==> src/rtl/pcpu_pkg.sv <==
// ---------------------------------------------------------------------------
// pcpu_pkg : shared types for the pcpu pipeline control logic.
//
// Contents
//   hzd_state_t  - state of the hazard sequencer (RUN / MEM_WAIT / HALT)
//   MEM2REG_LOAD - MemtoReg encoding that marks a load in ID/EX
//   pipe_ctrl_t  - bundle of the seven pipeline enable/flush controls
//   CTRL_*       - the fixed control patterns the sequencer selects between
// ---------------------------------------------------------------------------
package pcpu;

  typedef enum logic [1:0] {
    HZD_RUN      = 2'd0,
    HZD_MEM_WAIT = 2'd1,
    HZD_HALT     = 2'd2
  } hzd_state_t;

  localparam logic [1:0] MEM2REG_LOAD = 2'b01;

  typedef struct packed {
    logic pc_en;
    logic en_ifid;
    logic flush_ifid;
    logic en_idex;
    logic flush_idex;
    logic en_exmem;
    logic en_memwb;
  } pipe_ctrl_t;

  // Everything advances, nothing squashed.
  localparam pipe_ctrl_t CTRL_NORMAL = '{pc_en: 1'b1, en_ifid: 1'b1, flush_ifid: 1'b0,
                                         en_idex: 1'b1, flush_idex: 1'b0,
                                         en_exmem: 1'b1, en_memwb: 1'b1};

  // Whole pipeline frozen (memory wait or halt).
  localparam pipe_ctrl_t CTRL_FREEZE = '{pc_en: 1'b0, en_ifid: 1'b0, flush_ifid: 1'b0,
                                         en_idex: 1'b0, flush_idex: 1'b0,
                                         en_exmem: 1'b0, en_memwb: 1'b0};

  // Taken branch: PC takes the target, the two younger instructions are squashed.
  localparam pipe_ctrl_t CTRL_BRANCH = '{pc_en: 1'b1, en_ifid: 1'b1, flush_ifid: 1'b1,
                                         en_idex: 1'b1, flush_idex: 1'b1,
                                         en_exmem: 1'b1, en_memwb: 1'b1};

  // RAW stall: PC and IF/ID hold, a bubble enters ID/EX, older stages drain.
  localparam pipe_ctrl_t CTRL_RAW    = '{pc_en: 1'b0, en_ifid: 1'b0, flush_ifid: 1'b0,
                                         en_idex: 1'b1, flush_idex: 1'b1,
                                         en_exmem: 1'b1, en_memwb: 1'b1};

  // Forced while reset is asserted: nothing advances, IF/ID and ID/EX hold NOPs.
  localparam pipe_ctrl_t CTRL_RESET  = '{pc_en: 1'b0, en_ifid: 1'b0, flush_ifid: 1'b1,
                                         en_idex: 1'b0, flush_idex: 1'b1,
                                         en_exmem: 1'b0, en_memwb: 1'b0};

endpackage

==> src/rtl/pipe_hazard_detect.sv <==
// ---------------------------------------------------------------------------
// pipe_hazard_detect : purely combinational RAW / load-use detection between
// the instruction in ID and the producers held in ID/EX and EX/MEM.
//
// Parameters
//   FORWARDING : 1 - forwarding exists, only a load in EX causes a stall
//                0 - no forwarding, any RAW against EX or MEM stalls
// Ports
//   Rs1_addr_ID, Rs2_addr_ID : source registers of the ID instruction
//   use_rs1_ID, use_rs2_ID   : the ID instruction actually reads rs1 / rs2
//   Rd_addr_EX, RegWrite_EX, MemtoReg_EX : producer held in ID/EX
//   Rd_addr_MEM, RegWrite_MEM            : producer held in EX/MEM
//   raw    : stall request for the ID instruction
//   ld_use : load-use hazard against EX (independent of FORWARDING)
// ---------------------------------------------------------------------------
module pipe_hazard_detect
  import pcpu::*;
#(
  parameter int FORWARDING = 1
) (
  input  logic [4:0] Rs1_addr_ID,
  input  logic [4:0] Rs2_addr_ID,
  input  logic       use_rs1_ID,
  input  logic       use_rs2_ID,
  input  logic [4:0] Rd_addr_EX,
  input  logic       RegWrite_EX,
  input  logic [1:0] MemtoReg_EX,
  input  logic [4:0] Rd_addr_MEM,
  input  logic       RegWrite_MEM,
  output logic       raw,
  output logic       ld_use
);

  logic hit_ex;
  logic hit_mem;
  logic ex_is_load;
  logic raw_any;

  always_comb begin
    // x0 is hard-wired to zero, so a write to it never creates a dependency.
    hit_ex  = (Rd_addr_EX != 5'd0) &&
              ((use_rs1_ID && (Rs1_addr_ID == Rd_addr_EX)) ||
               (use_rs2_ID && (Rs2_addr_ID == Rd_addr_EX)));
    hit_mem = (Rd_addr_MEM != 5'd0) &&
              ((use_rs1_ID && (Rs1_addr_ID == Rd_addr_MEM)) ||
               (use_rs2_ID && (Rs2_addr_ID == Rd_addr_MEM)));

    ex_is_load = RegWrite_EX && (MemtoReg_EX == MEM2REG_LOAD);
    ld_use     = ex_is_load && hit_ex;
    raw_any    = (RegWrite_EX && hit_ex) || (RegWrite_MEM && hit_mem);

    raw = (FORWARDING != 0) ? ld_use : raw_any;
  end

endmodule

==> src/rtl/pipeline_hazard_ctrl.sv <==
// ---------------------------------------------------------------------------
// pipeline_hazard_ctrl : central stall/flush sequencer of the 5-stage pcpu.
//
// Arbitrates load-use/RAW hazards, taken branches in EX and a multi-cycle
// data-memory handshake into the PC / pipeline-register enables and flushes.
// A small FSM tracks memory-wait length and halts on timeout; saturating
// counters record stalled cycles and taken-branch flushes for debug.
//
// Parameters
//   FORWARDING  : 1 - stall only on load-use, 0 - stall on any RAW (EX/MEM)
//   MEM_TIMEOUT : MEM_WAIT cycles tolerated before HALT (0 = never halt)
//   CNT_W       : width of stall_cnt / flush_cnt
// Ports
//   clk_HZD, rstn_HZD            : clock, synchronous active-low reset
//   Rs*_addr_ID, use_rs*_ID      : operands of the ID instruction
//   Rd_addr_EX, RegWrite_EX, MemtoReg_EX : ID/EX producer
//   Rd_addr_MEM, RegWrite_MEM    : EX/MEM producer
//   taken_EX                     : branch/jump resolved taken in EX
//   dmem_req_MEM, dmem_ack_MEM   : data-memory handshake of the MEM stage
//   PC_en, en_*, flush_*         : pipeline controls (combinational)
//   halted, mem_err              : HALT state, sticky timeout flag
//   stall_cnt, flush_cnt         : saturating debug counters
// ---------------------------------------------------------------------------
module pipeline_hazard_ctrl
  import pcpu::*;
#(
  parameter int FORWARDING  = 1,
  parameter int MEM_TIMEOUT = 255,
  parameter int CNT_W       = 32
) (
  input  logic             clk_HZD,
  input  logic             rstn_HZD,
  input  logic [4:0]       Rs1_addr_ID,
  input  logic [4:0]       Rs2_addr_ID,
  input  logic             use_rs1_ID,
  input  logic             use_rs2_ID,
  input  logic [4:0]       Rd_addr_EX,
  input  logic             RegWrite_EX,
  input  logic [1:0]       MemtoReg_EX,
  input  logic [4:0]       Rd_addr_MEM,
  input  logic             RegWrite_MEM,
  input  logic             taken_EX,
  input  logic             dmem_req_MEM,
  input  logic             dmem_ack_MEM,
  output logic             PC_en,
  output logic             en_IFID,
  output logic             flush_IFID,
  output logic             en_IDEX,
  output logic             flush_IDEX,
  output logic             en_EXMEM,
  output logic             en_MEMWB,
  output logic             halted,
  output logic             mem_err,
  output logic [CNT_W-1:0] stall_cnt,
  output logic [CNT_W-1:0] flush_cnt
);

  // Wide enough to hold MEM_TIMEOUT itself without wrapping.
  localparam int                WAIT_W     = $clog2(MEM_TIMEOUT + 2);
  localparam logic [WAIT_W-1:0] WAIT_LIMIT = WAIT_W'(MEM_TIMEOUT);

  function automatic logic [CNT_W-1:0] sat_inc(input logic [CNT_W-1:0] v);
    return (&v) ? v : v + CNT_W'(1);
  endfunction

  function automatic logic [WAIT_W-1:0] wait_inc(input logic [WAIT_W-1:0] v);
    return (&v) ? v : v + WAIT_W'(1);
  endfunction

  // Hazard detection
  logic raw;
  logic ld_use;

  pipe_hazard_detect #(
    .FORWARDING (FORWARDING)
  ) u_detect (
    .Rs1_addr_ID  (Rs1_addr_ID),
    .Rs2_addr_ID  (Rs2_addr_ID),
    .use_rs1_ID   (use_rs1_ID),
    .use_rs2_ID   (use_rs2_ID),
    .Rd_addr_EX   (Rd_addr_EX),
    .RegWrite_EX  (RegWrite_EX),
    .MemtoReg_EX  (MemtoReg_EX),
    .Rd_addr_MEM  (Rd_addr_MEM),
    .RegWrite_MEM (RegWrite_MEM),
    .raw          (raw),
    .ld_use       (ld_use)
  );

  // ld_use is already folded into raw; it is kept for visibility only.
  logic ld_use_unused;
  assign ld_use_unused = ld_use;

  hzd_state_t        state_q,     state_d;
  logic [WAIT_W-1:0] wait_cnt_q,  wait_cnt_d;
  logic              mem_err_q,   mem_err_d;
  logic [CNT_W-1:0]  stall_cnt_q, stall_cnt_d;
  logic [CNT_W-1:0]  flush_cnt_q, flush_cnt_d;

  logic       mem_stall;
  logic       take_branch;
  logic       count_flush;
  pipe_ctrl_t ctrl_run;
  pipe_ctrl_t ctrl_core;
  pipe_ctrl_t ctrl_out;

  always_comb begin
    mem_stall = dmem_req_MEM && !dmem_ack_MEM;

    // Decision used whenever the pipeline is free to move (RUN without a
    // memory stall, or the release cycle of MEM_WAIT). A branch squashes the
    // ID instruction, so a coincident RAW stall is moot.
    ctrl_run    = CTRL_NORMAL;
    take_branch = 1'b0;
    if (taken_EX) begin
      ctrl_run    = CTRL_BRANCH;
      take_branch = 1'b1;
    end else if (raw) begin
      ctrl_run = CTRL_RAW;
    end

    ctrl_core   = ctrl_run;
    count_flush = take_branch;
    state_d     = state_q;
    wait_cnt_d  = wait_cnt_q;
    mem_err_d   = mem_err_q;

    case (state_q)
      HZD_HALT: begin
        ctrl_core   = CTRL_FREEZE;
        count_flush = 1'b0;
      end
      HZD_MEM_WAIT: begin
        if (!dmem_ack_MEM) begin
          // Still waiting: freeze and leave branch/RAW pending on the inputs.
          ctrl_core   = CTRL_FREEZE;
          count_flush = 1'b0;
          if ((MEM_TIMEOUT != 0) && (wait_cnt_q == WAIT_LIMIT)) begin
            state_d   = HZD_HALT;
            mem_err_d = 1'b1;
          end else begin
            wait_cnt_d = wait_inc(wait_cnt_q);
          end
        end else begin
          // Release cycle: ctrl_run applies any pending branch or RAW stall.
          state_d    = HZD_RUN;
          wait_cnt_d = '0;
        end
      end
      default: begin
        if (mem_stall) begin
          ctrl_core   = CTRL_FREEZE;
          count_flush = 1'b0;
          state_d     = HZD_MEM_WAIT;
          wait_cnt_d  = WAIT_W'(1);
        end
      end
    endcase

    stall_cnt_d = ctrl_core.pc_en ? stall_cnt_q : sat_inc(stall_cnt_q);
    flush_cnt_d = count_flush ? sat_inc(flush_cnt_q) : flush_cnt_q;

    ctrl_out = rstn_HZD ? ctrl_core : CTRL_RESET;
  end

  always_ff @(posedge clk_HZD) begin
    if (!rstn_HZD) begin
      state_q     <= HZD_RUN;
      wait_cnt_q  <= '0;
      mem_err_q   <= 1'b0;
      stall_cnt_q <= '0;
      flush_cnt_q <= '0;
    end else begin
      state_q     <= state_d;
      wait_cnt_q  <= wait_cnt_d;
      mem_err_q   <= mem_err_d;
      stall_cnt_q <= stall_cnt_d;
      flush_cnt_q <= flush_cnt_d;
    end
  end

  assign PC_en      = ctrl_out.pc_en;
  assign en_IFID    = ctrl_out.en_ifid;
  assign flush_IFID = ctrl_out.flush_ifid;
  assign en_IDEX    = ctrl_out.en_idex;
  assign flush_IDEX = ctrl_out.flush_idex;
  assign en_EXMEM   = ctrl_out.en_exmem;
  assign en_MEMWB   = ctrl_out.en_memwb;

  assign halted    = rstn_HZD && (state_q == HZD_HALT);
  assign mem_err   = mem_err_q;
  assign stall_cnt = stall_cnt_q;
  assign flush_cnt = flush_cnt_q;

endmodule

==> config.mk <==
export PLATFORM = asap7
export DESIGN_NAME = pipeline_hazard_ctrl
export DESIGN_NICKNAME = d
export VERILOG_FILES = /design/src/rtl/pcpu_pkg.sv /design/src/rtl/pipe_hazard_detect.sv /design/src/rtl/pipeline_hazard_ctrl.sv
export SDC_FILE = /design/constraint.sdc
export NUM_CORES = 1
export LEC_CHECK = 0
export ABC_AREA = 0
export BUFFER_PORTS_ARGS = -buffer_cell BUFx2_ASAP7_75t_R
export CAP_MARGIN = 30
export CELL_PAD_IN_SITES_DETAIL_PLACEMENT = 0
export CELL_PAD_IN_SITES_GLOBAL_PLACEMENT = 1
export CORE_ASPECT_RATIO = 0.5
export CORE_UTILIZATION = 35
export CORNER = BC
export CTS_CLUSTER_DIAMETER = 50
export DETAILED_ROUTE_END_ITERATION = 12
export PLACE_DENSITY = 0.69
export RECOVER_POWER = 50
export SLEW_MARGIN = 25
export SYNTH_ARGS = -nofsm -noshare
export SYNTH_HDL_FRONTEND = slang
export SYNTH_SLANG_ARGS = --single-unit
==> constraint.sdc <==
# times in ps, capacitances in fF
create_clock -name clk_HZD -period 690 [get_ports clk_HZD]
set_clock_uncertainty 20 [all_clocks]
set_input_delay 207 -clock clk_HZD [delete_from_list [all_inputs] [get_ports clk_HZD]]
set_output_delay 207 -clock clk_HZD [all_outputs]
set_load 0.5 [all_outputs]
==> results of run 1 <==
worst reg2reg max path: cells and delay by family, from the launching register on:
kind | cells | stage delay [ps]
and+or+nand+nor | 6 | 224
DFF | 1 | 50
Yosys cell counts:
cell / count
INVx1: 85
DFFHQNx1: 76
OR3x1: 43
AND3x1: 33
OA211x2: 27
OR4x1: 24
AO21x1: 21
BUFx2: 21
OAI21x1: 20
OR2x2: 20
NOR2x1: 18
OA21x2: 16
AND2x2: 13
XNOR2x2: 13
NAND2x1: 9
OR5x1: 9
AO31x2: 8
AOI21x1: 7
AND4x1: 6
AOI211x1: 6
NOR3x1: 6
OA31x2: 5
AND5x1: 3
BUFx6f: 3
AO221x1: 2
AO32x1: 2
AOI221x1: 2
XOR2x2: 2
BUFx12f: 1
BUFx3: 1
NAND3x1: 1
NOR2x2: 1
OR2x6: 1
final timing paths:
kind                               startpoint            end  slack [ps]
worst min register to register  wait_cnt_q[7]  wait_cnt_q[7]          19
worst min-delay path            wait_cnt_q[7]  wait_cnt_q[7]          19
worst max register to register   stall_cnt[8]  stall_cnt[20]         388
worst max-delay path            Rd_addr_EX[3]     flush_IDEX         123
logic make-up after synthesis:
family                 share of synthesized area
flip-flops                                 0.351
AO/OA/AOI/OAI                              0.233
buffers and inverters                     0.0956
AND/OR/NAND/NOR                            0.282
XOR/XNOR                                  0.0381
cell type report:
type / count / area [um^2] / share of cell area
Multi-Input combinational cell: 318 / 34.9 / 0.486
Sequential cell: 76 / 22.2 / 0.308
Timing Repair Buffer: 99 / 7.25 / 0.101
Inverter: 85 / 3.72 / 0.0517
Tap cell: 68 / 1.98 / 0.0276
Clock buffer: 14 / 1.74 / 0.0241
Clock inverter: 2 / 0.146 / 0.00203
state kept, by name, indices dropped and copies added (netlist names):
name / cells
flush_cnt: 32
stall_cnt: 32
wait_cnt_q: 9
state_q: 2
mem_err: 1
metrics by stage:
stage / hold slack, ps / worst slack, ps / total power, W
final: 18.7 / 123 / 0.000325
after global placement: 18.4 / 123 / 0.000208
after detailed placement: 18.8 / 122 / 0.000208
after floorplan: 17.4 / 123 / 0.000201
after CTS: 19.1 / 122 / 0.000327
after global routing: 20.3 / 119 / 0.000334
routing by layer:
| metal | GRT usage | wire (um) |
|---|---|---|
| M4 | 0.0263 | 88 |
| M3 | 0.124 | 594 |
| M5 | 0.0232 | 62 |
| M6 | 0 | 0 |
| M7 | 0 | 0 |
| M2 | 0.158 | 576 |
power by group through the flow:
stage               registers, W  clock network, W   logic, W
floorplan               0.000175                 0  0.0000264
global placement        0.000176                 0  0.0000323
detailed placement      0.000176                 0  0.0000323
CTS                     0.000170          0.000125  0.0000324
global route            0.000169          0.000131  0.0000337
finish                  0.000169          0.000123  0.0000322
==> key figures, run 1 <==
Detailed routing
  • Via density: 7.21
  • DR iter-0 viols: ~140
  • DRT Pass-1 Iters: 4
  • Drt wl/cell: between 1.5 and 2 um
  • DR vias: 4776
  • Total wire length: around 1300 um
  • DRC: 0
  • Routed Antenna Nets: 0

Layout
  • Ratio of cells with drive above 1 in the final layout: 0.372
  • ANT cells: 0
  • Layout Cells excl Fill: ~660
  • Util after Layout: 0.413
  • Fin area: approximately 70 um^2
  • Fin nets: 620
  • Area growth syn-to-layout: 13.9%
  • Commonest non-fill, non-tap cell in the layout: BUFx2
  • Fill count: 916
  • Commonest non-fill, non-tap cells in the layout: 97 x BUFx2, 85 x INVx1, 76 x DFFHQNx1, 43 x OR3x1, 33 x AND3x1

Place
  • DP Area: 70.0 um^2
  • DP Cell Count: about 650
  • Hpwl dp: ~980 um
  • RD Place Congestion: about 0.54
  • IO buf count: 97

Pwr
  • PD cells: 4510 nW/um^2
  • NetSw: about 0.00008 W
  • Flop pwr share: 0.522
  • Leak Pwr: around 45 nW
  • Part of the power in combinational logic: 0.099
  • Sw frac: 0.246
  • Worst vdd ir: 1.13 mV
  • P_int: about 0.00024 W
  • Clock share of power: 0.379

Yosys
  • Cell taking the most area after synthesis: DFFHQNx1
  • Post-Syn Area: between 60 and 70 um^2
  • Synth warn: 1
  • Top cells by area, synth: DFFHQNx1 35%, OR3x1 6.0%, INVx1 5.9%, OA211x2 5.0%, AND3x1 4.6%
  • Post-Syn Instances: slightly above 500
  • Post-synthesis sequential area ratio: 0.351
  • Mapped Avg Cell Area: 0.125 um^2
  • Yosys reg bits: 76
  • Synth Net Count: between 500 and 600
  • Netlist cell types: 33
  • Top cell type's share of synthesized area: 0.351

Clock tree
  • Clock latency on the worst-skew pair: 48 ps
  • Hold buffer count at cts: 0
  • Post-CTS Setup Bufs: 0
  • Sink Count: 76
  • CTS Buf Count: 9
  • CTS H-tree depth: 3
  • CTS tree: done
  • Post_cts resized: 0
  • Clock slew at reported path FFs: ~18 ps
  • Root buffer cell: BUFx4
  • Max clock buf depth: 2

Setup path
  • CP delay by family, top: simple AND/OR/NAND/NOR gates
  • Worst Reg-to-Reg Cells: 6
  • Req. time, crit path: 463 ps
  • CP startpoint kind: input pin
  • Critical path class: input pin to primary output
  • CP Max Fanout: 3
  • Crit. path cell count: 7
  • Crit. End Element: primary output
  • Slowest stage cell, crit path: AO32x1
  • CP Cell Sequence: BUFx2 -> XNOR2x2 -> AND4x1 -> AO32x1 -> AND4x1 -> AO21x1 -> BUFx2
  • Worst path max stage delay: 26 ps
  • WP data arrival: approximately 340 ps
  • Worst Path Buf+Inv: 2

Die
  • Die area: ~240 um^2
  • IO Pins: 104
  • Initial Util: 0.363
  • Die X: approximately 21 um
  • Die height: 11.5 um
  • Std-Cell Rows: 34
  • Core Footprint: around 170 um^2

STA
  • Fin crit period: roughly 570 ps
  • TNS Setup: 0 ps
  • Final worst-path cycle share: 0.822
  • Slew margin rel.: 0.463
  • Fmax: 1760 MHz
  • RSZ-0062 raised after global routing: false
  • Final setup viols: 0
  • Worst Tran Pin Value: ~170 ps
  • Final Max Slew Viols: 0
  • Final hold vios: 0

Min path
  • Min-Delay Path Class: register to register
  • Hold Path Depth: 1

Global routing
  • Vias in the first global route: roughly 4.5k
  • Global-route wire length before repair: 2120 um
  • GRT overflow: 0
  • Total GRT Usage: 0.0674
  • Pin count of the biggest net entering global routing: 54

Outcome
  • Status: finished clean

Flow run
  • Number of max-cap violations: 0
Power figures use the tool's default switching activity.
==> run 2, diff against run 1 <==
clock period = 570 ps   (was 690 ps; I/O delays follow)
==> run 2 against run 1 <==
Net effect:
- hold slack better by 0.079 ps
- critical endpoint unchanged
- utilization down 0.084 points
- wire length up 0.91%
- global-route usage up 0.15 points
- die area unchanged
- non-clock buffer count up 1
- sequential power up 21%
- largest cell class unchanged
- first-iteration DRC count down 40%
- cell count up 0.15%
- critical path type unchanged
==> key figures, run 2 (same netlist as run 1, synthesis figures left out) <==
Pwr
  • Worst vdd ir: 1.45 mV (was 1.13 mV)
  • P_int: 0.000283 W (was 0.000245 W)
  • Clock share of power: 0.357 (was 0.379)
  • Leak Pwr: 44.3 nW (was 44.5 nW)
  • PD cells: 5290 nW/um^2 (was 4510 nW/um^2)
  • Flop pwr share: 0.540 (was 0.522)
  • NetSw: 0.0000966 W (was 0.0000799 W)
  • Part of the power in combinational logic: 0.103 (was 0.099)
  • Sw frac: 0.254 (was 0.246)

Min path
  • Hold_sp: wait_cnt_q[7] (unchanged)
  • Hold Path Depth: 1 (unchanged)
  • Min-Delay Path Class: register to register (unchanged)
  • Worst Hold End: wait_cnt_q[7] (unchanged)

Flow run
  • Number of max-cap violations: 0 (unchanged)

Setup path
  • Slowest stage cell, crit path: AO32x1 (unchanged)
  • RR Startpoint: stall_cnt[8] (unchanged)
  • Reg-to-Reg End: stall_cnt[12] (was stall_cnt[20])
  • Worst Path Buf+Inv: 2 (unchanged)
  • Req. time, crit path: 379 ps (was 463 ps)
  • Worst path max stage delay: 26 ps (about the same)
  • WP data arrival: 306 ps (was 340 ps)
  • CP Max Fanout: 3 (unchanged)
  • Worst Reg-to-Reg Cells: 6 (unchanged)
  • Critical path class: input pin to primary output (unchanged)
  • Worst reg-to-reg setup slack: 266 ps (was 388 ps)
  • CP startpoint kind: input pin (unchanged)
  • CP delay by family, top: simple AND/OR/NAND/NOR gates (unchanged)
  • CP Cell Sequence: BUFx2 -> XNOR2x2 -> AND4x1 -> AO32x1 -> AND4x1 -> AO21x1 -> BUFx2 (unchanged)
  • Crit. End Element: primary output (unchanged)

Clock tree
  • CTS Buf Count: 9 (unchanged)
  • Post-CTS Setup Bufs: 0 (unchanged)
  • CTS H-tree depth: 3 (unchanged)
  • Sink Count: 76 (unchanged)
  • CTS tree: done (unchanged)
  • Hold buffer count at cts: 0 (unchanged)
  • Clock slew at reported path FFs: 17 ps (was 18 ps)
  • Root buffer cell: BUFx4 (unchanged)
  • Clock latency on the worst-skew pair: 48 ps (about the same)
  • Post_cts resized: 0 (unchanged)
  • Max clock buf depth: 2 (unchanged)

Die
  • Initial Util: 0.363 (unchanged)
  • Die height: 11.5 um (unchanged)
  • Die X: 21.0 um (unchanged)
  • Die area: 241 um^2 (unchanged)
  • Std-Cell Rows: 34 (unchanged)
  • Core Footprint: 174 um^2 (unchanged)
  • IO Pins: 104 (unchanged)

Detailed routing
  • DR vias: 4756 (was 4776)
  • DRT Pass-1 Iters: 3 (was 4)
  • Drt wl/cell: 2.01 um (was 2.00 um)
  • DRC: 0 (unchanged)
  • Via density: 7.17 (was 7.21)
  • Routed length on M4: 101 um (was 88 um)
  • Routed Antenna Nets: 0 (unchanged)
  • Total wire length: 1330 um (was 1320 um)
  • M3 WL: 598 um (was 594 um)
  • WL M2: 575 um (was 576 um)
  • DR iter-0 viols: 82 (was 137)

STA
  • Final hold vios: 0 (unchanged)
  • Slew margin rel.: 0.445 (was 0.463)
  • RSZ-0062 raised after global routing: false (unchanged)
  • Final worst-path cycle share: 0.872
  • Final WS setup: 73.2 ps (was 123 ps)
  • Final setup viols: 0 (unchanged)
  • TNS Setup: 0 ps (unchanged)
  • Fmax: a little over 2000 MHz
  • Fin crit period: a little under 500 ps
  • Final Max Slew Viols: 0 (unchanged)
  • Worst Tran Pin Value: 178 ps (was 172 ps)

Global routing
  • GRT overflow: 0 (unchanged)
  • Total GRT Usage: 0.0689 (was 0.0674)
  • Global-route wire length before repair: 2160 um (was 2120 um)
  • Pin count of the biggest net entering global routing: 54 (unchanged)
  • Vias in the first global route: 4554 (was 4453)

Place
  • Hpwl dp: 983 um (was 976 um)
  • RD Place Congestion: 0.551 (was 0.540)
  • Place WS: 73.9 ps (was 122 ps)
  • IO buf count: 97 (unchanged)

Outcome
  • Status: finished clean (unchanged)

Layout
  • Fill count: 969 (was 916)
  • Ratio of cells with drive above 1 in the final layout: 0.373 (was 0.372)
  • Commonest non-fill, non-tap cells in the layout: 100 x BUFx2, 85 x INVx1, 76 x DFFHQNx1, 43 x OR3x1, 33 x AND3x1 (was 97 x BUFx2, 85 x INVx1, 76 x DFFHQNx1, 43 x OR3x1, 33 x AND3x1)
  • Area growth syn-to-layout: 13.7% (was 13.9%)
  • Commonest non-fill, non-tap cell in the layout: BUFx2 (unchanged)
  • Fin nets: 621 (was 620)
  • ANT cells: 0 (unchanged)
==> run 2: worst max-delay path by stage <==
| stage | from | to | slack [ps] | cells after the start |
|---|---|---|---|---|
| finish | Rd_addr_EX[3] | flush_IDEX | 73 | 7 |
| global route | Rd_addr_EX[3] | flush_IDEX | 70 | 7 |
| CTS | Rd_addr_EX[3] | flush_IDEX | 74 | 7 |
| detailed placement | Rd_addr_EX[3] | flush_IDEX | 74 | 7 |
| global placement | Rd_addr_EX[3] | flush_IDEX | 75 | 7 |
| floorplan | Rd_addr_EX[3] | en_IFID | 75 | 7 |
==> run 2: metal layers <==
| metal | track usage | part of all wire | vias to the layer above |
|---|---|---|---|
| M1 | - | - | 1930 |
| M2 | 0.159 | 0.43 | 2528 |
| M4 | 0.0276 | 0.076 | 80 |
| M6 | 0 | 0 | 0 |
| M3 | 0.129 | 0.45 | 218 |
| M5 | 0.0217 | 0.043 | 0 |
| M7 | 0 | 0 | - |
==> run 2: per-stage QoR <==
stage	cell area (um^2)	std cells	utilization	hold slack, ps	power [W]
after detailed placement	70.1	647	0.403	18.6	0.000252
final	71.8	663	0.412	18.7	0.000380
after global placement	70.1	647	0.403	18.4	0.000252
after global routing	71.8	663	0.412	20.3	0.000390
after CTS	71.8	663	0.413	19.1	0.000383
after floorplan	63.1	505	-	17.4	0.000244
==> run 2: power groups by stage <==
stage          Combinational (W)  Sequential (W)  Clock (W)
2_1_floorplan          0.0000319        0.000212          0
3_3_place_gp           0.0000392        0.000213          0
3_5_place_dp           0.0000393        0.000213          0
4_1_cts                0.0000394        0.000205   0.000138
5_1_grt                0.0000409        0.000205   0.000144
6_report               0.0000390        0.000205   0.000136
==> run 2: final cells by class <==
type                       instances  area (um^2)  share of cell area
timing repair buffer             100         7.30               0.102
clock buffer                      13         1.46              0.0203
tap                               68         1.98              0.0276
multi-input combinational        318         34.9               0.487
inverter                          85         3.72              0.0518
clock inverter                     3        0.219             0.00305
sequential                        76         22.2               0.309
==> run 3, diff against run 2 <==
CAP_MARGIN = 0   (was 30)
CORE_UTILIZATION = 43   (was 35)
PLACE_DENSITY = 0.82   (was 0.69)
==> run 3 against run 2 <==
Net effect:
- hold slack improved by 0.098 ps
- maximum frequency rose by 0.14%
- clock power up 33%
- utilization up 9.3 points
- sequential cell count is the same
- non-clock buffer count is the same
- wire length is 6.9% lower
- design area increased by 0.67%
- total power up 12%
- register-to-register slack about the same
- cell count shrank 1.2%
- sequential power barely moved
- critical endpoint unchanged
==> key figures, run 3 (same netlist as run 1, synthesis figures left out) <==
Outcome
  • Status: finished clean (unchanged)

Pwr
  • Worst vdd ir: 1.73 mV (was 1.45 mV)
  • NetSw: 0.0000961 W (was 0.0000966 W)
  • Part of the power in combinational logic: 0.091 (was 0.103)
  • P_int: 0.000329 W (was 0.000283 W)
  • Leak Pwr: 45.1 nW (was 44.3 nW)
  • Flop pwr share: 0.482 (was 0.540)
  • Clock share of power: 0.427 (was 0.357)
  • Sw frac: 0.226 (was 0.254)
  • PD cells: 5890 nW/um^2 (was 5290 nW/um^2)

STA
  • Fmax: 2020 MHz (was 2010 MHz)
  • Final setup viols: 0 (unchanged)
  • Final hold slack: 18.8 ps (was 18.7 ps)
  • Final WS setup: 73.9 ps (was 73.2 ps)
  • RSZ-0062 raised after global routing: false (unchanged)
  • Final Max Slew Viols: 0 (unchanged)
  • TNS Setup: 0 ps (unchanged)
  • Final hold vios: 0 (unchanged)
  • Final worst-path cycle share: 0.870 (was 0.872)
  • Fin crit period: 496 ps (was 497 ps)
  • Worst Tran Pin Value: 167 ps (was 178 ps)
  • Slew margin rel.: 0.477 (was 0.445)

Detailed routing
  • DRC: 0 (unchanged)
  • DR iter-0 viols: 104 (was 82)
  • Routed length on M4: 96 um (was 101 um)
  • Drt wl/cell: 1.90 um (was 2.01 um)
  • M3 WL: 545 um (was 598 um)
  • WL M2: 538 um (was 575 um)
  • DR vias: 4692 (was 4756)
  • Via density: 7.16 (was 7.17)
  • DRT Pass-1 Iters: 3 (unchanged)
  • Routed Antenna Nets: 0 (unchanged)
  • Total wire length: 1240 um (was 1330 um)
  • Top layer in use: M5 (unchanged)

Clock tree
  • Clock slew at reported path FFs: 17 ps (about the same)
  • Post_cts resized: 0 (unchanged)
  • Root buffer cell: BUFx4 (unchanged)
  • Post-CTS Setup Bufs: 0 (unchanged)
  • Sink Count: 76 (unchanged)
  • Hold buffer count at cts: 0 (unchanged)
  • Clock latency on the worst-skew pair: 48 ps (about the same)
  • CTS tree: done (unchanged)
  • Max clock buf depth: 2 (unchanged)
  • CTS Buf Count: 9 (unchanged)
  • CTS H-tree depth: 3 (unchanged)

Die
  • Die height: 10.6 um (was 11.5 um)
  • Core Footprint: 143 um^2 (was 174 um^2)
  • IO Pins: 104 (unchanged)
  • Die area: 202 um^2 (was 241 um^2)
  • Initial Util: 0.442 (was 0.363)
  • Die X: 19.1 um (was 21.0 um)
  • Std-Cell Rows: 31 (was 34)

Layout
  • ANT cells: 0 (unchanged)
  • Commonest non-fill, non-tap cell in the layout: BUFx2 (unchanged)
  • Fin nets: 621 (unchanged)
  • Area growth syn-to-layout: 14.5% (was 13.7%)
  • Fill count: 798 (was 969)
  • Fin area: 72.2 um^2 (was 71.8 um^2)
  • Ratio of cells with drive above 1 in the final layout: 0.371 (was 0.373)
  • Commonest non-fill, non-tap cells in the layout: 99 x BUFx2, 85 x INVx1, 76 x DFFHQNx1, 43 x OR3x1, 33 x AND3x1 (was 100 x BUFx2, 85 x INVx1, 76 x DFFHQNx1, 43 x OR3x1, 33 x AND3x1)
  • Util after Layout: 0.506 (was 0.412)

Min path
  • Min-Delay Path Class: register to register (unchanged)

Global routing
  • Total GRT Usage: 0.0749 (was 0.0689)
  • Pin count of the biggest net entering global routing: 54 (unchanged)
  • Vias in the first global route: 4338 (was 4554)
  • Global-route wire length before repair: 1990 um (was 2160 um)
  • GRT overflow: 0 (unchanged)

Setup path
  • Worst path max stage delay: 25 ps (was 26 ps)
  • CP Max Fanout: 3 (unchanged)
  • CP startpoint kind: input pin (unchanged)
  • CP Cell Sequence: BUFx2 -> XNOR2x2 -> AND4x1 -> AO32x1 -> AND4x1 -> AO21x1 -> BUFx2 (unchanged)
  • Crit. End Element: primary output (unchanged)
  • WP data arrival: 305 ps (was 306 ps)
  • Req. time, crit path: 379 ps (about the same)
  • Slowest stage cell, crit path: AO32x1 (unchanged)
  • Critical path class: input pin to primary output (unchanged)

Place
  • IO buf count: 97 (unchanged)
  • DP Area: 69.9 um^2 (was 70.1 um^2)
  • RD Place Congestion: 0.540 (was 0.551)
  • Place WS: 74.8 ps (was 73.9 ps)
  • Hpwl dp: 911 um (was 983 um)

Flow run
  • Number of max-cap violations: 0 (unchanged)
## run 3: area by class of cell
cell class                      instances  area [um^2]  area share
Clock buffer                           13         2.26      0.0313
Timing Repair Buffer                  100         7.30       0.101
Inverter                               85         3.72      0.0515
Multi-Input combinational cell        318         34.9       0.483
Sequential cell                        76         22.2       0.307
Clock inverter                          1       0.0729     0.00101
Tap cell                               62         1.81      0.0250
## run 3: final timing paths
| kind | slack, ps | from | end | cells after the start |
|---|---|---|---|---|
| worst min-delay path | 19 | wait_cnt_q[8] | wait_cnt_q[8] | 1 |
| worst max register to register | 266 | stall_cnt[8] | stall_cnt[12] | 6 |
| worst min register to register | 19 | wait_cnt_q[8] | wait_cnt_q[8] | 1 |
| worst max-delay path | 74 | Rd_addr_EX[0] | flush_IDEX | 7 |
## run 3: routing by layer
layer  vias up  track usage
M7           -            0
M6           0            0
M5           0       0.0267
M4          78       0.0282
M3         218        0.137
M2        2468        0.174
M1        1928            -
## run 3: power by group through the flow
stage	combinational (W)	sequential [W]	clock, W
floorplan	0.0000319	0.000212	0
global placement	0.0000389	0.000213	0
detailed placement	0.0000390	0.000213	0
CTS	0.0000390	0.000205	0.000183
global route	0.0000407	0.000205	0.000189
finish	0.0000388	0.000205	0.000181
## run 3: through the flow
step	std cells	total power [W]
after floorplan	505	0.000244
after global placement	641	0.000252
after detailed placement	641	0.000252
after CTS	655	0.000427
after global routing	655	0.000435
final	655	0.000425
## run 3: worst max-delay path: cells and delay by family
kind            cells  cell delay [ps]
buf+inv             2               27
compound gates      2               39
xor+xnor            1               21
simple gates        2               46
